### src/rtl/arbiter_rr_n.sv
// N-way request arbiter with round-robin or fixed priority and a bounded
// hold time per owner. Grant, grant_id and grant_valid are all registered.
module arbiter_rr_n #(
  parameter int N        = 4,
  parameter int MAX_HOLD = 4,
  parameter int MODE     = 0
) (
  input  logic                 clk,
  input  logic                 rst,
  input  logic [N-1:0]         request,
  output logic [N-1:0]         grant,
  output logic [$clog2(N)-1:0] grant_id,
  output logic                 grant_valid
);

  localparam int IW = $clog2(N);
  localparam int CW = $clog2(MAX_HOLD + 2);

  localparam logic [0:0] IDLE = 1'b0;
  localparam logic [0:0] BUSY = 1'b1;

  logic [0:0]    state, state_n;
  logic [IW-1:0] ptr, ptr_n;
  logic [IW-1:0] id_n;
  logic [CW-1:0] cnt, cnt_n;
  logic [N-1:0]  grant_n;
  logic [N-1:0]  arb_vec;
  logic [N-1:0]  masked;
  logic          do_arb;
  logic          expired;

  // First set bit of vec scanning upward from start, wrapping N-1 -> 0.
  function automatic logic [IW-1:0] pick(input logic [N-1:0] vec, input logic [IW-1:0] start);
    logic [IW-1:0] res;
    int idx;
    res = {IW{1'b0}};
    for (int i = N - 1; i >= 0; i--) begin
      idx = int'(start) + i;
      if (idx >= N) begin
        idx = idx - N;
      end else begin
        idx = idx;
      end
      if (vec[idx]) begin
        res = IW'(idx);
      end else begin
        res = res;
      end
    end
    return res;
  endfunction

  function automatic logic [IW-1:0] next_ptr(input logic [IW-1:0] owner);
    logic [IW-1:0] res;
    if (int'(owner) == N - 1) begin
      res = {IW{1'b0}};
    end else begin
      res = owner + {{(IW-1){1'b0}}, 1'b1};
    end
    return res;
  endfunction

  assign masked  = request & ~grant;
  assign expired = (MAX_HOLD != 0) && (cnt >= CW'(MAX_HOLD));

  // Next-state decision: idle pickup, hold, owner drop, or hold expiry.
  always_comb begin
    state_n = state;
    id_n    = grant_id;
    cnt_n   = cnt;
    ptr_n   = ptr;
    arb_vec = request;
    do_arb  = 1'b0;
    case (state)
      IDLE: begin
        if (request != {N{1'b0}}) begin
          do_arb = 1'b1;
        end else begin
          id_n  = {IW{1'b0}};
          cnt_n = {CW{1'b0}};
        end
      end
      BUSY: begin
        if (!request[grant_id]) begin
          // Owner drop wins over a coincident expiry.
          if (request != {N{1'b0}}) begin
            do_arb = 1'b1;
          end else begin
            state_n = IDLE;
            id_n    = {IW{1'b0}};
            cnt_n   = {CW{1'b0}};
          end
        end else if (expired) begin
          if (masked != {N{1'b0}}) begin
            arb_vec = masked;
            do_arb  = 1'b1;
          end else begin
            cnt_n = {{(CW-1){1'b0}}, 1'b1};
            ptr_n = next_ptr(grant_id);
          end
        end else begin
          if (cnt == {CW{1'b1}}) begin
            cnt_n = cnt;
          end else begin
            cnt_n = cnt + {{(CW-1){1'b0}}, 1'b1};
          end
        end
      end
      default: begin
        state_n = IDLE;
        id_n    = {IW{1'b0}};
        cnt_n   = {CW{1'b0}};
      end
    endcase

    if (do_arb) begin
      id_n    = pick(arb_vec, (MODE == 1) ? {IW{1'b0}} : ptr);
      state_n = BUSY;
      cnt_n   = {{(CW-1){1'b0}}, 1'b1};
      ptr_n   = next_ptr(id_n);
    end else begin
      id_n = id_n;
    end

    if (state_n == BUSY) begin
      grant_n = {{(N-1){1'b0}}, 1'b1} << id_n;
    end else begin
      grant_n = {N{1'b0}};
    end
  end

  // State and output registers; reset overrides any arbitration result.
  always_ff @(posedge clk) begin
    if (rst) begin
      state       <= IDLE;
      ptr         <= {IW{1'b0}};
      cnt         <= {CW{1'b0}};
      grant       <= {N{1'b0}};
      grant_id    <= {IW{1'b0}};
      grant_valid <= 1'b0;
    end else begin
      state       <= state_n;
      ptr         <= ptr_n;
      cnt         <= cnt_n;
      grant       <= grant_n;
      grant_id    <= id_n;
      grant_valid <= (state_n == BUSY);
    end
  end

endmodule

### config.mk
export PLATFORM = ihp-sg13g2
export DESIGN_NAME = arbiter_rr_n
export DESIGN_NICKNAME = d
export VERILOG_FILES = /design/src/rtl/arbiter_rr_n.sv
export SDC_FILE = /design/constraint.sdc
export NUM_CORES = 1
export LEC_CHECK = 0
export BUFFER_PORTS_ARGS = -buffer_cell sg13g2_buf_1
export CORE_ASPECT_RATIO = 0.7
export CORE_MARGIN = 24
export CORE_UTILIZATION = 30
export DETAILED_ROUTE_END_ITERATION = 12
export PLACE_DENSITY = 0.48
export SYNTH_ARGS = -nofsm -noshare
export SYNTH_HDL_FRONTEND = slang
export SYNTH_SLANG_ARGS = --single-unit
export TNS_END_PERCENT = 50
### constraint.sdc
create_clock -name clk -period 2.85 [get_ports clk]
set_clock_uncertainty 0.2 [all_clocks]
set_input_delay 0.4275 -clock clk [delete_from_list [all_inputs] [get_ports clk]]
set_output_delay 0.4275 -clock clk [all_outputs]
set_load 0.02 [all_outputs]
==> reports/metrics.cfg, run 1 <==
[yosys]
synth_area_per_cell_sq_um=13.77
yosys_register_bits=12
ys.warnings.count=1
syn-instance-count=120
synth_flop_cell=dfrbpq_1
synth.top_cell.area_share_pct=35.57
ys_seq_area_share_pct=35.57
synthTopCellsByArea=dfrbpq_1 36%, nor3_1 6.6%, a21oi_1 6.0%
synth_top_area_cell=dfrbpq_1
netlist_area_sq_um=1653
synth.distinct_cells=28

[detailed_routing]
drt_wl_total_mm=3.634
drcViolationCount=0
wl_per_cell_um=24.89
dr.pass1.iters=4
via_per_inst=6.226
drt_iter0_drc=95
ant_nets=0
vias=909

[clock_network]
clkTransAtPathRegs_ns=0.05
cts-root-buf=buf_4
clk_latency_ns=0.17
cts_setup_buffers=0
cts_tree=done
cts_buffer_depth=2
cts_resized=0
clock-sinks=12
h-tree-depth=1
cts_hold_buf=0
cts_made_buffers=3

[pwr]
leakagePower_nw=199.8
power_density_nw_per_um2=319.9
max-vdd-ir-drop_uv=1112
power.total_mw=0.5938

[grt]
grt_use_total_pct=3.435
overflow=0
first_global_vias=934
grt_antenna_before_repair=0
grt_max_degree=9
grt_pass1_wl_mm=5.767

[place]
place_hpwl_mm=3.030
io_buffers=12
place_congestion=0.4675

[sta]
setup_violations=0
worst_pin_slew_ns=0.4470
drv_slew=0
finalHoldViolations=0
min_period_ns=2.238
tns_ns=0
maxSlewHeadroom_pct=82.17
rsz0062_at_grt=no
drv_fanout=0
max_freq_mhz=446.9
finalCritPeriodShare_pct=78.51

[worst_hold_path]
hold_class=reg -> reg

[layout]
areaGrowthSynthToFinish_pct=12.29
diodes=0
drive_gt1_share_pct=4.110
nets=154
fill_cells=343

[die]
die_w_um=136.7
pin_count=13
core-area_sq_um=5008
initial_core_util_pct=33.01
n_tap_cell=0
die_area_sq_um=15050
die_y_um=110.1
num_rows=15

[worst_setup_path]
crit_arrival_ns=2.09
startpoint_type=primary input
worstPathRequired_ns=2.70
critPathKind=in -> reg
end_kind=flip-flop
cp_max_fo=8

[flow_run]
cap_viol_max_count=0

[run_status]
outcome=complete, no violations

[cells in the mapped netlist (3+ instances only)]
cell,n
nor4_1,5
o21ai_1,4
a221oi_1,3
inv_1,10
nor3_1,12
and2_1,4
nor2_1,7
nand3_1,4
a21o_1,4
a22oi_1,5
nor2b_1,5
nand2b_1,5
nand2_1,7
a21oi_1,11
dfrbpq_1,12
mux2_1,4
[power by group]
group | switching, mW | total (mW) | internal (mW)
registers | 0.0303 | 0.302 | 0.272
logic | 0.128 | 0.217 | 0.0888
clock network | 0.0357 | 0.0747 | 0.0388
total | 0.194 | 0.594 | 0.400
[layout by cell type, fill, tap and decap left out, types with 7 or more instances in the layout]
cell type,n
buf_1,15
nor3_1,12
dfrbpq_1,12
tiehi,12
a21oi_1,11
inv_1,10
nand2_1,7
nor2_1,7
[routing by layer]
metal	vias to the layer above	track usage (%)	wire, um
Metal3	22	5.988	1742
Metal5	-	0	0
Metal2	402	7.828	1811
Metal4	0	0.08998	79
Metal1	485	-	-
[registers in the layout, indices dropped and copies added, names as in the netlist]
signal	flops
grant_id	2
cnt	3
state	1
ptr	2
grant	4
[worst paths after layout]
kind	from	end	slack, ns	depth (start not counted)
setup / recovery	request[2]	grant[2]	0.61	9
hold / removal	cnt[1]	cnt[2]	0.11	1
setup reg to reg	grant_id[0]	grant[2]	0.76	8
hold reg to reg	cnt[1]	cnt[2]	0.11	1
[worst max-delay path, cell delays in order]
cell and delay, ns:
buf_1 0.14, mux2_1 0.16, nand4_1 0.19, a22oi_1 0.31, a21oi_2 0.15, nor3_1 0.20, a21oi_2 0.11, a22oi_1 0.23
and3_1 0.18
[cell type report]
class	instances	area (sq um)	share of cell area, %
multi-input cells	94	974.3	52.49
tie cells	12	87.09	4.692
clock buffers	3	43.55	2.346
inverters	10	54.43	2.933
flip-flops and latches	12	587.9	31.67
repair buffers	15	108.9	5.865
[cell families after synthesis]
group,synth area share (%)
AOI/OAI and AO/OA,18.98
and+or+nand+nor,32.61
xor gates and xnor gates,1.757
other,0.4391
buffers and inverters,5.050
muxes,5.599
DFF,35.57
[stage by stage]
| stage | instance area (sq um) | std cells | utilization, % | hold WS (ns) | worst slack [ns] |
|---|---|---|---|---|---|
| floorplan | 1733 | 131 | - | 0.07229 | 0.9912 |
| global placement | 1813 | 143 | 36.20 | 0.09194 | 0.4604 |
| detailed placement | 1813 | 143 | 36.20 | 0.09062 | 0.4806 |
| CTS | 1856 | 146 | 37.07 | 0.1041 | 0.6521 |
| global route | 1856 | 146 | 37.07 | 0.1129 | 0.4376 |
| finish | 1856 | 146 | 37.07 | 0.1064 | 0.6123 |
Note: power is estimated with default switching activity, not from simulation.
==> run 2, diff against run 1 <==
Settings changed: ABC_AREA set to 1, CORE_ASPECT_RATIO 0.7 to unset.
Clock period 2.85 ns to 2.3 ns, I/O delays scaled along.
==> reports/metrics.cfg, run 2 <==
[die]
pin_count=13  ; unchanged
die_area_sq_um=14570  ; was 15050 sq um
num_rows=18  ; was 15
die_y_um=120.7  ; was 110.1 um
core-area_sq_um=4932  ; was 5008 sq um
die_w_um=120.7  ; was 136.7 um
n_tap_cell=0  ; unchanged
initial_core_util_pct=32.16  ; was 33.01%

[clock_network]
cts_buffer_depth=2  ; unchanged
cts_tree=done  ; unchanged
h-tree-depth=1  ; unchanged
clkTransAtPathRegs_ns=0.04  ; was 0.05 ns
cts_resized=0  ; unchanged
cts_setup_buffers=0  ; unchanged
cts_hold_buf=0  ; unchanged
clk_latency_ns=0.17  ; about the same
clock-sinks=12  ; unchanged
cts-root-buf=buf_4  ; unchanged
cts_made_buffers=3  ; unchanged

[layout]
stdcell_count=158  ; was 146
drive_gt1_share_pct=15.19  ; was 4.110%
nets=166  ; was 154
layout_common_cells=31 x nand2_1, 16 x nand3_1, 16 x nor2_1  ; was 15 x buf_1, 12 x nor3_1, 12 x dfrbpq_1, 12 x tiehi, 11 x a21oi_1
regMostFlops=grant  ; unchanged
largest_register_ffs=4  ; unchanged
fill_cells=362  ; was 343
final_common_cell=nand2_1  ; was buf_1
areaGrowthSynthToFinish_pct=13.27  ; was 12.29%
diodes=0  ; unchanged
reg_top3=grant (4), cnt (3)  ; unchanged
fin_area_sq_um=1796  ; was 1856 sq um

[yosys]
synth.distinct_cells=21  ; was 28
synth_area_per_cell_sq_um=12.01  ; was 13.77 sq um
syn-instance-count=132  ; was 120
ys.warnings.count=1  ; unchanged
synthTopCellsByArea=dfrbpq_1 37%, nand2_1 14%, nand3_1 9.2%  ; was dfrbpq_1 36%, nor3_1 6.6%, a21oi_1 6.0%
yosys-top-cells-count=31 x nand2_1, 16 x nand3_1, 16 x nor2_1  ; was 12 x dfrbpq_1, 12 x nor3_1, 11 x a21oi_1
synth_top_area_cell=dfrbpq_1  ; unchanged
synth_flop_cell=dfrbpq_1  ; unchanged
synth.top_cell.area_share_pct=37.07  ; was 35.57%
ys_seq_area_share_pct=37.07  ; was 35.57%
synth.most_common_cell=nand2_1
yosys_register_bits=12  ; unchanged
netlist_area_sq_um=1586  ; was 1653 sq um

[flow_run]
cap_viol_max_count=0  ; unchanged

[sta]
min_period_ns=1.866
rsz0062_at_grt=no  ; unchanged
maxSlewHeadroom_pct=87.34  ; was 82.17%
max_freq_mhz=535.9
drv_fanout=0  ; unchanged
finalHoldViolations=0  ; unchanged
setup_violations=0  ; unchanged
tns_ns=0  ; unchanged
drv_slew=0  ; unchanged
holdWs_ns=0.1031  ; was 0.1064 ns
finalCritPeriodShare_pct=81.13
worst_pin_slew_ns=0.3174  ; was 0.4470 ns

[worst_setup_path]
worstPathRequired_ns=2.15  ; was 2.70 ns
crit_path_start=grant_id[0]  ; was request[2]
r2r-end=grant[3]  ; was grant[2]
crit_arrival_ns=1.72  ; was 2.09 ns
end_kind=flip-flop  ; unchanged
max_stage_delay_ns=0.29  ; was 0.31 ns
rrSetupSlack_ns=0.43  ; was 0.76 ns
slowest_stage=dfrbpq_1  ; was a22oi_1
reg2reg_from=grant_id[0]  ; unchanged
cp_max_fo=7  ; was 8
rr_worst_depth=13  ; was 8
path_cells=nand2b_1, nand3_1, nand2_2, nand3_1, nand3_1, a21oi_2, nor2_2, nand2_2, nand3_1, nand2_2, o21ai_1, nand2_2, nor2_1  ; was buf_1, mux2_1, nand4_1, a22oi_1, a21oi_2, nor3_1, a21oi_2, a22oi_1, and3_1
crit_path_end=grant[3]  ; was grant[2]
critPathKind=reg -> reg  ; was in -> reg
startpoint_type=flip-flop  ; was primary input

[grt]
overflow=0  ; unchanged
grt_pass1_wl_mm=4.744  ; was 5.767 mm
first_global_vias=827  ; was 934
grt_use_total_pct=3.012  ; was 3.435%
grt_antenna_before_repair=0  ; unchanged
grt_max_degree=9  ; unchanged

[detailed_routing]
dr_wl_metal3_mm=1.355  ; was 1.742 mm
drt_wl_total_mm=2.930  ; was 3.634 mm
metal4_length_um=0  ; was 79 um
dr.pass1.iters=4  ; unchanged
wl_per_cell_um=18.54  ; was 24.89 um
wl_metal2_mm=1.575  ; was 1.811 mm
drt_iter0_drc=39  ; was 95
drcViolationCount=0  ; unchanged
vias=799  ; was 909
ant_nets=0  ; unchanged
via_per_inst=5.057  ; was 6.226

[place]
place_congestion=0.4639  ; was 0.4675
dpl_cell_area_sq_um=1753  ; was 1813 sq um
place_hpwl_mm=2.488  ; was 3.030 mm
dp.cells=155  ; was 143
io_buffers=12  ; unchanged

[worst_hold_path]
hold_class=reg -> reg  ; unchanged
min_path_cells=2  ; was 1

[pwr]
max-vdd-ir-drop_uv=3780  ; was 1112 uV
power.total_mw=0.8783  ; was 0.5938 mW
leakagePower_nw=194.1  ; was 199.8 nW
power_density_nw_per_um2=488.9  ; was 319.9 nW/um^2

[run_status]
outcome=complete, no violations  ; unchanged

==> run 2: cell count changes after synthesis, sizes merged, moves of 3 or more <==
cell,previous run,this run
a21o,4,1
a21oi,13,9
a221oi,3,0
a22oi,5,0
and2,4,1
buf,3,0
inv,10,20
mux2,5,0
nand2,7,39
nand3,4,16
nor2,7,20
nor3,12,0
nor4,5,2
==> run 2: worst min path at each step <==
stage          slack [ns]      to  startpoint
2_1_floorplan        0.07  cnt[1]      cnt[2]
3_3_place_gp         0.09  cnt[2]      cnt[1]
3_5_place_dp         0.09  cnt[2]      cnt[1]
4_1_cts              0.11  cnt[2]      cnt[1]
5_1_grt              0.12  cnt[2]      cnt[1]
6_report             0.10  cnt[2]      cnt[1]
==> run 2: power by group <==
group / switching [mW] / internal [mW] / total [mW]
sequential: 0.0488 / 0.363 / 0.411
combinational: 0.238 / 0.138 / 0.376
clock: 0.0429 / 0.0480 / 0.0911
total: 0.330 / 0.548 / 0.878
==> run 2: cell type report <==
| cell class | instances | area [sq um] | area share (%) |
|---|---|---|---|
| flip-flops and latches | 12 | 587.9 | 32.73 |
| inverters | 20 | 117.9 | 6.566 |
| clock buffers | 3 | 43.55 | 2.424 |
| repair buffers | 12 | 87.09 | 4.848 |
| tie cells | 12 | 87.09 | 4.848 |
| multi-input cells | 99 | 872.7 | 48.59 |
==> run 2: cells by family (layout without fill, tap and decap cells) <==
logic type	count (synthesis)	in the layout	share of synthesized area, %
compound gates	12	12	7.780
xor+xnor	2	2	1.831
buf+inv	20	35	7.437
flops	12	12	37.07
other cells	1	12	0.4577
simple gates	85	85	45.42
==> run 2: metal layers <==
layer / share of wire, % / track usage, % / up-vias
Metal1: - / - / 463
Metal2: 54 / 7.248 / 336
Metal3: 46 / 5.047 / 0
Metal4: 0 / 0 / 0
Metal5: 0 / 0 / -
==> run 2: worst max-delay path: cells and delay by family (launching register included) <==
kind,cells,cell delay [ns]
simple gates,11,0.96
compound gates,2,0.30
flops,1,0.29
==> run 2: stage by stage <==
| step | worst slack, ns | utilization [%] |
|---|---|---|
| 2_1_floorplan | 0.6246 | - |
| 3_3_place_gp | 0.2821 | 35.54 |
| 3_5_place_dp | 0.2661 | 35.54 |
| 4_1_cts | 0.4100 | 36.42 |
| 5_1_grt | 0.1461 | 36.42 |
| 6_report | 0.4341 | 36.42 |
==> run 3, diff against run 2 <==
Settings changed: PLACE_DENSITY 0.48 to 0.49.
Clock period 2.3 ns to 1.59 ns, I/O delays scaled along.
==> reports/metrics.cfg, run 3 (synthesis results as in run 2) <==
[pwr]
leakagePower_nw=179.8  ; was 194.1 nW
switching_share_pct=37.57  ; was 37.55%
clkPwrFrac_pct=9.7  ; was 10.4%
pwr-share-comb_pct=50.9  ; was 42.8%
p_seq_share_pct=39.4  ; was 46.8%
max-vdd-ir-drop_uv=19370  ; was 3780 uV
p_switching_mw=0.5540  ; was 0.3298 mW
p_int_mw=0.9204  ; was 0.5483 mW
power_density_nw_per_um2=682.4  ; was 488.9 nW/um^2

[layout]
area.sequential_sq_um=591.5  ; was 587.9 sq um
nets=209  ; was 166
multi_input_area_sq_um=912.6  ; was 872.7 sq um
final_common_cell=buf_1  ; was nand2_1
stdcell_count=202  ; was 158
layout_common_cells=56 x buf_1, 27 x nand2_1, 16 x nand3_1  ; was 31 x nand2_1, 16 x nand3_1, 16 x nor2_1
largest_register_ffs=4  ; unchanged
diodes=0  ; unchanged
areaGrowthSynthToFinish_pct=36.27  ; was 13.27%
reg_top3=grant (4), cnt (3)  ; unchanged
fill_cells=324  ; was 362
drive_gt1_share_pct=17.82  ; was 15.19%
regMostFlops=grant  ; unchanged

[worst_setup_path]
cp_max_fo=5  ; was 7
critPathKind=reg -> reg  ; unchanged
worstPathRequired_ns=1.44  ; was 2.15 ns
startpoint_type=flip-flop  ; unchanged
end_kind=flip-flop  ; unchanged
crit_arrival_ns=1.56  ; was 1.72 ns
rr_worst_depth=15  ; was 13

[sta]
drv_fanout=0  ; unchanged
worst_pin_slew_ns=0.2370  ; was 0.3174 ns
rsz0062_at_grt=yes  ; was no
max_freq_mhz=584.9  ; was 535.9 MHz
finalHoldViolations=0  ; unchanged
layout_setup_ws_ns=-0.1196  ; was 0.4341 ns
finalCritPeriodShare_pct=107.5  ; was 81.13%
min_period_ns=1.710  ; was 1.866 ns
holdWs_ns=0.08531  ; was 0.1031 ns
drv_slew=0  ; unchanged
setup_violations=8  ; was 0
tns_ns=-0.7877  ; was 0 ns
maxSlewHeadroom_pct=90.55  ; was 87.34%

[detailed_routing]
highest_layer=Metal4  ; was Metal3
wl_metal2_mm=1.744  ; was 1.575 mm
dr_wl_metal3_mm=1.478  ; was 1.355 mm
dr.pass1.iters=4  ; unchanged
metal4_length_um=53  ; was 0 um
via_per_inst=4.891  ; was 5.057
wl_per_cell_um=16.22  ; was 18.54 um
drcViolationCount=0  ; unchanged
drt_iter0_drc=33  ; was 39
ant_nets=0  ; unchanged
drt_wl_total_mm=3.276  ; was 2.930 mm
vias=988  ; was 799

[die]
die_y_um=120.7  ; unchanged
core-area_sq_um=4932  ; unchanged
die_w_um=120.7  ; unchanged
num_rows=18  ; unchanged
n_tap_cell=0  ; unchanged
pin_count=13  ; unchanged
die_area_sq_um=14570  ; unchanged
initial_core_util_pct=32.16  ; unchanged

[clock_network]
clkTransAtPathRegs_ns=0.05  ; was 0.04 ns
clk_latency_ns=0.17  ; about the same
cts_tree=done  ; unchanged
h-tree-depth=1  ; unchanged
cts_made_buffers=3  ; unchanged
cts-root-buf=buf_4  ; unchanged
cts_hold_buf=0  ; unchanged
cts_buffer_depth=2  ; unchanged
clock-sinks=12  ; unchanged

[worst_hold_path]
min_path_cells=2  ; unchanged
hold_class=in -> reg  ; was reg -> reg

[grt]
grt_max_degree=9  ; unchanged
overflow=0  ; unchanged
grt_pass1_wl_mm=5.371  ; was 4.744 mm
first_global_vias=972  ; was 827
grt_use_total_pct=3.289  ; was 3.012%
grt_antenna_before_repair=0  ; unchanged

[place]
place_hpwl_mm=2.706  ; was 2.488 mm
place_congestion=0.4691  ; was 0.4639
io_buffers=12  ; unchanged
dp.cells=184  ; was 155

[run_status]
violations=setup timing
outcome=finished, violations left  ; was complete, no violations

[flow_run]
cap_viol_max_count=0  ; unchanged

run 3: changes by cell type in the layout (fill, tap and decap cells not counted), moves of 2 or more:
cell      previous run  this run
buf_1               12        56
dfrbpq_1            12        10
dfrbpq_2             0         2
nand2_1             31        27
nand2_2              8        12
nor2_1              16        12
nor2_2               4         8
run 3: power by group through the flow:
stage	registers, mW	clock network, mW	logic [mW]
after floorplan	0.614	0	0.398
after CTS	0.581	0.147	0.712
after global placement	0.585	0	0.652
final	0.581	0.143	0.751
after global routing	0.592	0.157	0.847
after detailed placement	0.587	0	0.655
run 3: path summary, 6_finish.rpt:
| path | end | startpoint | slack [ns] |
|---|---|---|---|
| hold / removal | cnt[0] | rst | 0.09 |
| hold reg to reg | cnt[2] | cnt[1] | 0.11 |
| setup reg to reg | grant[3] | grant[1] | -0.12 |
| setup / recovery | grant[3] | grant[1] | -0.12 |
run 3: critical path, cell delays in order, from the launching register on:
cell      delay, ns
dfrbpq_1       0.19
inv_2          0.03
nand2_1        0.05
nand2_1        0.05
nor2_2         0.04
nor2b_2        0.10
nand3_1        0.15
nand3_1        0.11
a21oi_2        0.09
nor2_2         0.06
nand2_2        0.06
nand3_1        0.07
nand2_2        0.06
o21ai_1        0.17
nand2_2        0.12
nor2_2         0.07
run 3: stage by stage:
step / total power, mW / cell area (sq um) / setup slack, ns / utilization [%]
4_1_cts: 1.440 / 2094 / -0.09225 / 42.46
5_1_grt: 1.596 / 2161 / -0.2894 / 43.82
3_3_place_gp: 1.237 / 1965 / -0.2051 / 39.85
2_1_floorplan: 1.013 / 1667 / 0.007254 / -
3_5_place_dp: 1.242 / 1965 / -0.2593 / 39.85
6_report: 1.475 / 2161 / -0.1196 / 43.82
run 3: final cells by class:
cell class | count | area share [%]
tie | 12 | 4.030
clock buffer | 4 | 2.351
inverter | 20 | 5.542
multi-input combinational | 99 | 42.23
timing repair buffer | 55 | 18.47
sequential | 12 | 27.37
run 3: metal layers:
metal / vias up / track usage, %
Metal2: 417 / 7.803
Metal3: 20 / 5.597
Metal1: 551 / -
Metal5: - / 0
Metal4: 0 / 0
run 3: what timing repair did:
action                     4_1_cts  5_1_grt
pin swaps                       12        9
setup buffers                    8        6
gates cloned                     0        0
setup endpoints to repair        7        9
resized for setup                6        5
